[src/rtl/out_monitor_if.sv]
// Bus between the N/M burst state machine, the out_monitor checker and the
// test controller: the monitored burst signals plus the latched report.
interface out_monitor_if #(
    parameter int CW = 8,
    parameter int PW = 5
);
    logic          running;
    logic          out_in;
    logic          bis_end;
    logic          ack;
    logic          done;
    logic          pass;
    logic [2:0]    err;
    logic [PW-1:0] pulse_count;
    logic [CW-1:0] min_high;
    logic [CW-1:0] max_high;

    // Stimulus / controller side.
    modport master (
        output running, out_in, bis_end, ack,
        input  done, pass, err, pulse_count, min_high, max_high
    );

    // Checker side.
    modport slave (
        input  running, out_in, bis_end, ack,
        output done, pass, err, pulse_count, min_high, max_high
    );
endinterface

[src/rtl/out_monitor.sv]
// Burst checker: measures every OUT high pulse and counts the pulses of one
// burst, then latches a pass/fail report held until the controller acks it.
module out_monitor #(
    parameter int EXP_HIGH   = 6,
    parameter int EXP_PULSES = 13,
    parameter int CW         = 8,
    parameter int PW         = 5
) (
    input  logic         clk,
    input  logic         reset,
    out_monitor_if.slave bus
);
    typedef enum logic [1:0] {IDLE, MEASURE, REPORT} state_t;

    localparam logic [CW-1:0] EXP_HIGH_W   = CW'(EXP_HIGH);
    localparam logic [PW-1:0] EXP_PULSES_W = PW'(EXP_PULSES);

    state_t        state_q, state_d;
    logic          run_q, out_q;
    logic [CW-1:0] high_len_q, high_len_d;
    logic          done_q, done_d;
    logic          pass_q, pass_d;
    logic [2:0]    err_q, err_d;
    logic [PW-1:0] count_q, count_d;
    logic [CW-1:0] min_q, min_d;
    logic [CW-1:0] max_q, max_d;

    logic          arm, burst_end, abort, close;
    logic [CW-1:0] high_inc, close_len;

    // Event decode shared by the next-state and output logic.
    assign arm       = (state_q == IDLE) && bus.running && !run_q;
    assign burst_end = (state_q == MEASURE) && bus.bis_end;
    // A running fall coinciding with bis_end is a normal end, not an abort.
    assign abort     = (state_q == MEASURE) && !bus.running && run_q && !bus.bis_end;
    // A pulse closes on its falling edge, or on bis_end while still high.
    assign close     = (state_q == MEASURE) &&
                       ((out_q && !bus.out_in) || (bus.bis_end && bus.out_in));
    assign high_inc  = (high_len_q == '1) ? high_len_q : high_len_q + CW'(1);
    assign close_len = (bus.bis_end && bus.out_in) ? high_inc : high_len_q;

    // State register.
    // NOTE: reset is synchronous here, so it only lives inside the clocked branch.
    always_ff @(posedge clk) begin
        if (!reset) state_q <= IDLE;
        else        state_q <= state_d;
    end

    // Next-state logic.
    // NOTE: a default assignment first keeps every comb block latch-free.
    always_comb begin
        state_d = state_q;
        case (state_q)
            IDLE:    if (arm) state_d = MEASURE;
            MEASURE: if (burst_end || abort) state_d = REPORT;
            REPORT:  if (bus.ack) state_d = IDLE;
            default: state_d = IDLE;
        endcase
    end

    // Output logic: next values of the measurement and report registers.
    always_comb begin
        high_len_d = high_len_q;
        pass_d     = pass_q;
        err_d      = err_q;
        count_d    = count_q;
        min_d      = min_q;
        max_d      = max_q;
        case (state_q)
            IDLE: begin
                if (arm) begin
                    err_d      = '0;
                    pass_d     = 1'b0;
                    count_d    = '0;
                    max_d      = '0;
                    min_d      = '1;
                    high_len_d = bus.out_in ? CW'(1) : '0;
                end
            end
            MEASURE: begin
                if (close)           high_len_d = '0;
                else if (bus.out_in) high_len_d = high_inc;
                if (close) begin
                    count_d = (count_q == '1) ? count_q : count_q + PW'(1);
                    if (close_len < min_q)      min_d    = close_len;
                    if (close_len > max_q)      max_d    = close_len;
                    if (close_len != EXP_HIGH_W) err_d[0] = 1'b1;
                end
                if (burst_end) begin
                    err_d[1] = (count_d != EXP_PULSES_W);
                    pass_d   = !err_d[0] && !err_d[1];
                end else if (abort) begin
                    err_d[2] = 1'b1;
                    pass_d   = 1'b0;
                end
            end
            default: ;
        endcase
    end

    assign done_d = (state_d == REPORT);

    // Datapath and report registers, plus the input history.
    // NOTE: non-blocking assignments so every register samples pre-edge values.
    always_ff @(posedge clk) begin
        if (!reset) begin
            run_q      <= 1'b0;
            out_q      <= 1'b0;
            high_len_q <= '0;
            done_q     <= 1'b0;
            pass_q     <= 1'b0;
            err_q      <= '0;
            count_q    <= '0;
            min_q      <= '0;
            max_q      <= '0;
        end else begin
            run_q      <= bus.running;
            out_q      <= bus.out_in;
            high_len_q <= high_len_d;
            done_q     <= done_d;
            pass_q     <= pass_d;
            err_q      <= err_d;
            count_q    <= count_d;
            min_q      <= min_d;
            max_q      <= max_d;
        end
    end

    assign bus.done        = done_q;
    assign bus.pass        = pass_q;
    assign bus.err         = err_q;
    assign bus.pulse_count = count_q;
    assign bus.min_high    = min_q;
    assign bus.max_high    = max_q;
endmodule
[src/flat_wrapper.sv]
// flat-port wrapper written by rule: the top's interface ports become plain ports
module out_monitor_flat 
#(
    parameter int EXP_HIGH   = 6,
    parameter int EXP_PULSES = 13,
    parameter int CW         = 8,
    parameter int PW         = 5
)
  (clk, reset, bus_running, bus_out_in, bus_bis_end, bus_ack, bus_done, bus_pass, bus_err, bus_pulse_count, bus_min_high, bus_max_high);
  out_monitor_if #(.CW(CW), .PW(PW)) bus_i ();
  input  logic clk;
  input  logic reset;
  input wire logic [$bits(bus_i.running)-1:0] bus_running;
  input wire logic [$bits(bus_i.out_in)-1:0] bus_out_in;
  input wire logic [$bits(bus_i.bis_end)-1:0] bus_bis_end;
  input wire logic [$bits(bus_i.ack)-1:0] bus_ack;
  output wire logic [$bits(bus_i.done)-1:0] bus_done;
  output wire logic [$bits(bus_i.pass)-1:0] bus_pass;
  output wire logic [$bits(bus_i.err)-1:0] bus_err;
  output wire logic [$bits(bus_i.pulse_count)-1:0] bus_pulse_count;
  output wire logic [$bits(bus_i.min_high)-1:0] bus_min_high;
  output wire logic [$bits(bus_i.max_high)-1:0] bus_max_high;
  assign bus_i.running = bus_running;
  assign bus_i.out_in = bus_out_in;
  assign bus_i.bis_end = bus_bis_end;
  assign bus_i.ack = bus_ack;
  assign bus_done = bus_i.done;
  assign bus_pass = bus_i.pass;
  assign bus_err = bus_i.err;
  assign bus_pulse_count = bus_i.pulse_count;
  assign bus_min_high = bus_i.min_high;
  assign bus_max_high = bus_i.max_high;
  out_monitor #(.EXP_HIGH(EXP_HIGH), .EXP_PULSES(EXP_PULSES), .CW(CW), .PW(PW)) u_core (.clk(clk), .reset(reset), .bus(bus_i));
endmodule
[config.mk]
export PLATFORM = ihp-sg13g2
export DESIGN_NAME = out_monitor_flat
export DESIGN_NICKNAME = d
export VERILOG_FILES = /design/src/rtl/out_monitor_if.sv /design/src/rtl/out_monitor.sv /design/src/flat_wrapper.sv
export SDC_FILE = /design/constraint.sdc
export NUM_CORES = 1
export LEC_CHECK = 0
export ABC_AREA = 1
export BUFFER_PORTS_ARGS = -buffer_cell sg13g2_buf_2
export CORE_ASPECT_RATIO = 2
export CORE_UTILIZATION = 55
export CTS_CLUSTER_DIAMETER = 60
export DETAILED_ROUTE_END_ITERATION = 16
export PLACE_DENSITY = 0.78
export SLEW_MARGIN = 20
export SYNTH_ARGS = -nofsm -noshare
export SYNTH_HDL_FRONTEND = slang
export SYNTH_SLANG_ARGS = --single-unit
[constraint.sdc]
create_clock -name clk -period 2.5 [get_ports clk]
set_input_delay 0.375 -clock clk [delete_from_list [all_inputs] [get_ports clk]]
set_output_delay 0.375 -clock clk [all_outputs]
set_load 0.005 [all_outputs]
==> results of run 1 <==
-- registers in the layout, indices dropped and copies added (netlist names) --
| register | cells |
|---|---|
| u_core.bus.pulse_count | 5 |
| u_core.out_q | 1 |
| u_core.bus.pass | 1 |
| u_core.state_q | 1 |
| u_core.run_q | 1 |
| u_core.bus.min_high | 8 |
| u_core.high_len_q | 8 |
| u_core.bus.done | 1 |
| u_core.bus.err | 3 |
| u_core.bus.max_high | 8 |
-- cell families (layout without fill, tap and decap cells) --
kind of cell / count (synthesis) / count (layout) / share of synthesized area (%)
AO/OA/AOI/OAI: 54 / 54 / 12.6
flip-flops: 37 / 37 / 42.0
other: 1 / 37 / 0.168
AND/OR/NAND/NOR: 190 / 190 / 35.6
buffers and inverters: 58 / 106 / 8.28
XOR/XNOR: 4 / 4 / 1.35
-- path summary, 6_finish.rpt --
| check | to | slack, ps |
|---|---|---|
| worst max-delay path | u_core.bus.max_high[2]$_SDFFE_PN0P_ | 250 |
| worst min-delay path | u_core.run_q$_SDFF_PN0_ | 300 |
| worst max register to register | u_core.bus.max_high[2]$_SDFFE_PN0P_ | 250 |
| worst min register to register | u_core.high_len_q[3]$_SDFFE_PN0P_ | 310 |
-- cells in the final DEF (no fill, tap or decap), types with 5 or more instances in the layout --
| master | count |
|---|---|
| a21o_1 | 5 |
| a21oi_1 | 27 |
| dfrbpq_1 | 37 |
| buf_1 | 14 |
| nor3_1 | 11 |
| o21ai_1 | 10 |
| nand3_1 | 18 |
| nor2b_1 | 11 |
| nor2_1 | 41 |
| tiehi | 37 |
| nand2_1 | 85 |
| buf_2 | 31 |
| buf_4 | 9 |
| inv_1 | 52 |
| a22oi_1 | 8 |
| nand2_2 | 13 |
-- power by group through the flow --
stage / registers, mW / logic (mW) / clock network, mW
after CTS: 0.864 / 0.197 / 0.280
after detailed placement: 0.874 / 0.196 / 0
after floorplan: 0.868 / 0.139 / 0
after global routing: 0.867 / 0.226 / 0.302
after global placement: 0.874 / 0.194 / 0
final: 0.864 / 0.197 / 0.273
-- stage by stage --
step                total power, mW  hold WS, ps  area (um^2)  utilization (%)
detailed placement             1.07          299         4870             65.0
floorplan                      1.01          275         4580                -
finish                         1.33          300         5020             67.0
global route                   1.40          278         5020             67.0
CTS                            1.34          289         5020             67.0
global placement               1.07          292         4870             65.0
-- layout make-up --
type	instances	area (um^2)
clock buffers	9	131
clock inverters	3	16.3
fillers	432	2470
inverters	49	267
multi-input cells	248	2140
flip-flops and latches	37	1810
tie cells	37	269
repair buffers	45	383
-- worst register-to-register path: stages (launching register included) --
cell and delay [ps]:
dfrbpq_1 220, nand3_1 200, nor3_2 170, nand4_1 280, buf_1 190, inv_1 70
nor2_1 60, a21oi_2 130, inv_1 70, a22oi_1 80, nand2_1 70, nand2_1 50
nand2_2 60, a21oi_2 120, buf_1 200, nand2_1 80, nand2_1 50, nor2_1 40
-- routing by layer --
metal,wire length (um),track usage [%],vias up
Metal5,0,0,-
Metal4,672,0.246,0
Metal3,2770,9.57,110
Metal2,4880,24.7,1016
Metal1,-,-,1256
==> out/qor.csv, run 1 <==
metric,value,unit
status,completed,
path_clk_slew,40,ps
slowest_stage,nand4_1,
die_y,160,um
final.setup.worst_slack,251,ps
grt_pass1_vias,2253,
grt_overflow,0,
root_buffer,buf_4,
ys_warn_count,1,
critical-path-top-delay-family,simple AND/OR/NAND/NOR gates,
required,2620,ps
antenna_found_initial,0,
cp.depth,17,
grt_max_degree,9,
wl_per_cell,19.5,um
synth_cell_type_count,27,
ant_nets,0,
combPwrFrac,14.7,%
r2r_start,u_core.high_len_q[1]$_SDFFE_PN0P_,
grt_pass1_wl,13.9,mm
rsz0062_at_grt,false,
ir_worst_vdd,2630,uV
yosys.area.top_type,dfrbpq_1,
hold_path_class,in -> reg,
fin_nets,433,
place_congestion,0.471,
fin_cells,428,
critical_path_buf_inv_count,4,
syn_inst,344,
power_density,266,nW/um^2
dieArea,15700,um^2
cts_buffers,9,
drv_cap,0,
io_pins,32,
tapCellCount,0,
cts_hold_buf,0,
coreArea,7490,um^2
switching_share,20.8,%
cp_slowest_stage_delay,280,ps
critPathCaptureType,register,
die_x,97.6,um
ys_ff_latch,37,
drv_fanout,0,
clockPowerShare,20.4,%
setup_tns,0,ps
fin_crit,2250,ps
track_usage,8.19,%
hold_depth,3,
post_cts_resized,0,
cts_tree,built,
post-cts-setup-buffers,0,
synth_most_common_cell,nand2_1,
drc_errors,0,
cp_data_arrival_time,2370,ps
clock_path_buffers,2,
worstSkewPairLatency,230,ps
vias,2382,
layout-drive-gt1-share,13.8,%
pwr-share-seq,64.8,%
port_buffers,31,
num_rows,32,
first_pass_iters,4,
critical-path-top-cell-by-count,nand2_1,
mappedNetlistArea,4320,um^2
maxSlewHeadroom,88.2,%
clock-sinks,37,
worstSetupPathType,reg -> reg,
hpwl,6.84,mm
skew,3.81,ps
slew_violations,0,
routed_wirelength,8.33,mm
cp-start-kind,register,
hold_start,bus_running,
netSwitchingPower,0.277,mW
post-route-period-util,90.0,%
synthFlopType,dfrbpq_1,
synth_seq_area_share,42.0,%
startpoint,u_core.high_len_q[1]$_SDFFE_PN0P_,
drt_iter0_drc,237,
max_freq,445,MHz
pre_cts_ws,307,ps
synthToLayoutAreaGrowth,16.2,%
crit_chain,"nand3_1, nor3_2, nand4_1, buf_1, inv_1, nor2_1, a21oi_2, inv_1, a22oi_1, nand2_1, nand2_1, nand2_2, a21oi_2, buf_1, nand2_1, nand2_1, nor2_1",
finalSetupViolCount,0,
synth_top_area_share,42.0,%
power.leakage,166,nW
hold_violations,0,
reg2regPathDepth,17,
via_per_inst,5.57,
synth_common_cells,"nand2_1 (85), inv_1 (49), nor2_1 (41)",
initial_core_util,57.6,%
syn_avg_cell_area,12.5,um^2
htreeDepth,3,
diodes,0,
dp.cells,416,
p_int,1.06,mW
crit_fanout,8,
tightest_slew,296,ps
synth_area_leaders,"dfrbpq_1 (42%), nand2_1 (14%), nor2_1 (6.9%)",
(Power assumes the default switching activity.)
==> run 2: changes to the inputs <==
Settings changed: PLACE_DENSITY 0.78 to 0.77.
==> out/qor.csv, run 2 (synthesized netlist as in run 1, its figures left out) <==
metric,value,unit,change
layout-drive-gt1-share,13.8,%,unchanged
max_freq,450,MHz,was 445 MHz
diodes,0,,unchanged
vias,2372,,"was 2,382"
crit_fanout,8,,unchanged
hold_violations,0,,unchanged
ant_nets,0,,unchanged
coreArea,7490,um^2,unchanged
post-route-period-util,88.9,%,was 90.0%
critical-path-top-cell-by-count,nand2_2,,was nand2_1
critPathCaptureType,register,,unchanged
dr_wl_metal3,2.79,mm,was 2.77 mm
num_rows,32,,unchanged
drt_iter0_drc,189,,was 237
ir_worst_vdd,3930,uV,was 2630 uV
cp-start-kind,register,,unchanged
cp_data_arrival_time,2340,ps,was 2370 ps
synthToLayoutAreaGrowth,16.2,%,unchanged
antenna_found_initial,0,,unchanged
fin_area,5020,um^2,unchanged
grt_overflow,0,,unchanged
power_density,267,nW/um^2,was 266 nW/um^2
path_clk_slew,40,ps,about the same
grt_pass1_wl,14.2,mm,was 13.9 mm
maxSlewHeadroom,88.3,%,was 88.2%
critical_path_buf_inv_count,4,,unchanged
setup_tns,0,ps,unchanged
clock_path_buffers,2,,unchanged
drv_cap,0,,unchanged
grt_max_degree,9,,unchanged
critical-path-top-delay-family,simple AND/OR/NAND/NOR gates,,unchanged
via_per_inst,5.54,,was 5.57
root_buffer,buf_4,,unchanged
power.leakage,170,nW,was 166 nW
dieArea,15700,um^2,unchanged
hpwl,7.01,mm,was 6.84 mm
wl_per_cell,20.1,um,was 19.5 um
routed_wirelength,8.62,mm,was 8.33 mm
track_usage,8.38,%,was 8.19%
cts_tree,built,,unchanged
drc_errors,0,,unchanged
htreeDepth,3,,unchanged
slowest_stage,dfrbpq_1,,was nand4_1
slew_violations,0,,unchanged
place_congestion,0.459,,was 0.471
status,completed,,unchanged
cts_buffers,9,,unchanged
rsz0062_at_grt,false,,unchanged
dr_wl_metal4,709,um,was 672 um
fin_nets,433,,unchanged
drv_fanout,0,,unchanged
die_x,97.6,um,unchanged
tapCellCount,0,,unchanged
cp_slowest_stage_delay,220,ps,was 280 ps
hold_path_class,in -> reg,,unchanged
post_cts_resized,0,,unchanged
grt_pass1_vias,2246,,"was 2,253"
wl_metal2,5.11,mm,was 4.88 mm
worstSetupPathType,reg -> reg,,unchanged
total_power,1.34,mW,was 1.33 mW
mostFrequentLayoutCell,nand2_1,,unchanged
finalSetupViolCount,0,,unchanged
crit_chain,"nand3_1, nor3_2, nand4_1, buf_1, inv_1, nor2_1, a21oi_2, inv_1, a22oi_1, nand2_2, nand2_2, nand2_2, nand2_2, nand2_2, buf_1, nand2_2, nand2b_1, nor2b_1",,"was nand3_1, nor3_2, nand4_1, buf_1, inv_1, nor2_1, a21oi_2, inv_1, a22oi_1, nand2_1, nand2_1, nand2_2, a21oi_2, buf_1, nand2_1, nand2_1, nor2_1"
skew,5.49,ps,was 3.81 ps
required,2610,ps,was 2620 ps
fin_crit,2220,ps,was 2250 ps
io_pins,32,,unchanged
final_cell_mix,"nand2_1 (85), inv_1 (52), nor2_1 (41)",,unchanged
die_y,160,um,unchanged
initial_core_util,57.6,%,unchanged
worstSkewPairLatency,220,ps,was 230 ps
clock-sinks,37,,unchanged
placed_area,4860,um^2,was 4870 um^2
tightest_slew,293,ps,was 296 ps
first_pass_iters,5,,was 4
port_buffers,31,,unchanged
==> run 2: what timing repair did <==
action                                  in CTS  in global routing
endpoints found under the setup margin       0                  7
setup buffers                                0                  1
hold buffers                                 0                  0
endpoints found under the hold margin        0                  0
==> run 2: final timing paths <==
kind / startpoint / slack [ps] / to / depth (start not counted)
setup / recovery: u_core.high_len_q[0]$_SDFFE_PN0P_ / 280 / u_core.bus.min_high[0]$_SDFFE_PN0P_ / 18
hold / removal: bus_running / 300 / u_core.run_q$_SDFF_PN0_ / 3
setup reg to reg: u_core.high_len_q[0]$_SDFFE_PN0P_ / 280 / u_core.bus.min_high[0]$_SDFFE_PN0P_ / 18
hold reg to reg: u_core.high_len_q[3]$_SDFFE_PN0P_ / 310 / u_core.high_len_q[3]$_SDFFE_PN0P_ / 2
==> run 2: per-layer routing <==
| metal | part of all wire [%] | up-vias | GRT usage, % |
|---|---|---|---|
| Metal1 | - | 1248 | - |
| Metal2 | 59 | 1019 | 26.0 |
| Metal3 | 32 | 103 | 9.45 |
| Metal4 | 8.2 | 2 | 0 |
| Metal5 | 0.15 | - | 0 |
==> run 2: through the flow <==
step	std cells	util (%)	worst slack [ps]	hold slack (ps)
final	428	67.0	278	298
after global placement	415	64.9	287	294
after CTS	427	66.9	191	284
after detailed placement	415	64.9	206	300
after global routing	428	67.0	77.7	282
after floorplan	380	-	788	275
==> run 2: cell type report <==
| type | count | area [um^2] |
|---|---|---|
| Clock buffer | 9 | 131 |
| Clock inverter | 3 | 16.3 |
| Fill cell | 413 | 2470 |
| Inverter | 49 | 267 |
| Timing Repair Buffer | 45 | 383 |
| Multi-Input combinational cell | 248 | 2140 |
| Sequential cell | 37 | 1810 |
| Tie cell | 37 | 269 |
==> run 2: worst min-delay path: stages <==
cell	delay (ps)
buf_2	60
nand2_1	30
inv_1	30
==> run 2: power breakdown <==
part | total (mW) | internal [mW] | switching (mW)
clock network | 0.280 | 0.136 | 0.144
registers | 0.863 | 0.844 | 0.0196
logic | 0.198 | 0.0769 | 0.121
total | 1.34 | 1.06 | 0.285
==> run 3: changes to the inputs <==
Settings changed: CORE_UTILIZATION 55 to 50, PLACE_DENSITY 0.77 to 0.71.
==> out/qor.csv, run 3 (synthesized netlist as in run 1, its figures left out) <==
metric,value,unit,change
first_pass_iters,4,,was 5
power_density,266,nW/um^2,was 267 nW/um^2
grt_pass1_vias,2154,,"was 2,246"
antenna_found_initial,0,,unchanged
worstSetupPathType,reg -> reg,,unchanged
layout-drive-gt1-share,14.0,%,was 13.8%
drc_errors,0,,unchanged
maxSlewHeadroom,89.7,%,was 88.3%
wl_per_cell,20.3,um,was 20.1 um
cts_hold_buf,0,,unchanged
die_y,166,um,was 160 um
final_cell_mix,"nand2_1 (85), inv_1 (52), nor2_1 (41)",,unchanged
io_pins,32,,unchanged
clock-sinks,37,,unchanged
drv_fanout,0,,unchanged
ant_nets,0,,unchanged
coreArea,8390,um^2,was 7490 um^2
crit_fanout,8,,unchanged
root_buffer,buf_4,,unchanged
reg2reg_slack,350,ps,was 280 ps
skew,5.05,ps,was 5.49 ps
grt_pass1_wl,13.6,mm,was 14.2 mm
dp.cells,415,,unchanged
hold_violations,0,,unchanged
cp-start-kind,register,,unchanged
path_clk_slew,40,ps,about the same
worstSkewPairLatency,230,ps,was 220 ps
drt_iter0_drc,180,,was 189
drv_cap,0,,unchanged
required,2610,ps,about the same
status,completed,,unchanged
htreeDepth,3,,unchanged
hpwl,7.13,mm,was 7.01 mm
dieArea,16800,um^2,"was 15,700 um^2"
critPathCaptureType,register,,unchanged
fin_nets,434,,was 433
place_congestion,0.471,,was 0.459
ir_worst_vdd,2320,uV,was 3930 uV
max_freq,464,MHz,was 450 MHz
cts_tree,built,,unchanged
post-cts-setup-buffers,0,,unchanged
power.leakage,223,nW,was 170 nW
via_per_inst,5.46,,was 5.54
clock_path_buffers,2,,unchanged
fin_cells,429,,was 428
diodes,0,,unchanged
port_buffers,31,,unchanged
die_x,101,um,was 97.6 um
mostFrequentLayoutCell,nand2_1,,unchanged
tapCellCount,0,,unchanged
post_cts_resized,0,,unchanged
num_rows,34,,was 32
fin_crit,2150,ps,was 2220 ps
cp_data_arrival_time,2260,ps,was 2340 ps
cts_buffers,9,,unchanged
setup_tns,0,ps,unchanged
grt_overflow,0,,unchanged
track_usage,7.56,%,was 8.38%
synthToLayoutAreaGrowth,16.6,%,was 16.2%
initial_core_util,51.4,%,was 57.6%
tightest_slew,259,ps,was 293 ps
post-route-period-util,86.2,%,was 88.9%
grt_max_degree,9,,unchanged
vias,2342,,"was 2,372"
rsz0062_at_grt,false,,unchanged
slew_violations,0,,unchanged
finalSetupViolCount,0,,unchanged
hold_path_class,in -> reg,,unchanged
routed_wirelength,8.69,mm,was 8.62 mm
-- run 3: path summary, 6_finish.rpt --
kind,from,endpoint,cells after the start
setup / recovery,u_core.high_len_q[0]$_SDFFE_PN0P_,u_core.bus.max_high[4]$_SDFFE_PN0P_,19
hold / removal,bus_running,u_core.run_q$_SDFF_PN0_,3
setup reg to reg,u_core.high_len_q[0]$_SDFFE_PN0P_,u_core.bus.max_high[4]$_SDFFE_PN0P_,19
hold reg to reg,u_core.high_len_q[3]$_SDFFE_PN0P_,u_core.high_len_q[3]$_SDFFE_PN0P_,2
-- run 3: worst max-delay path, stage by stage (launching register included) --
cell and delay, ps:
dfrbpq_1 220, nand3_1 200, nor3_2 170, nand4_1 170, buf_4 130, nand3_1 50, nand2_2 140, nor2_1 100
a21oi_1 50, nand2_1 50, nand2_1 50, nand2_1 40, nand2_1 60, nand2_1 50, nand2_2 60, a21oi_2 140
buf_1 210, nand2_2 70, nand2_1 40, nor2_1 40
-- run 3: area by class of cell --
cell class              count  area, um^2
flip-flops and latches     37        1810
clock inverters             3        16.3
fillers                   501        3360
multi-input cells         248        2140
clock buffers               9         131
repair buffers             46         397
tie cells                  37         269
inverters                  49         267
-- run 3: where the power goes --
| part | switching [mW] | total (mW) | internal, mW |
|---|---|---|---|
| sequential | 0.0202 | 0.864 | 0.844 |
| combinational | 0.122 | 0.199 | 0.0767 |
| clock | 0.138 | 0.274 | 0.135 |
-- run 3: metal layers --
| layer | routed length, um | global-route usage, % |
|---|---|---|
| Metal5 | 0 | 0 |
| Metal3 | 2810 | 8.42 |
| Metal2 | 5210 | 22.3 |
| Metal4 | 671 | 0.797 |
-- run 3: metrics by stage --
| stage | area (um^2) | util (%) | power (mW) | hold slack, ps | setup WS [ps] |
|---|---|---|---|---|---|
| CTS | 5010 | 59.7 | 1.35 | 295 | 218 |
| finish | 5030 | 60.0 | 1.34 | 304 | 346 |
| global placement | 4860 | 58.0 | 1.07 | 295 | 332 |
| floorplan | 4580 | - | 1.01 | 275 | 788 |
| detailed placement | 4860 | 58.0 | 1.07 | 299 | 242 |
| global route | 5030 | 60.0 | 1.40 | 286 | 95.8 |
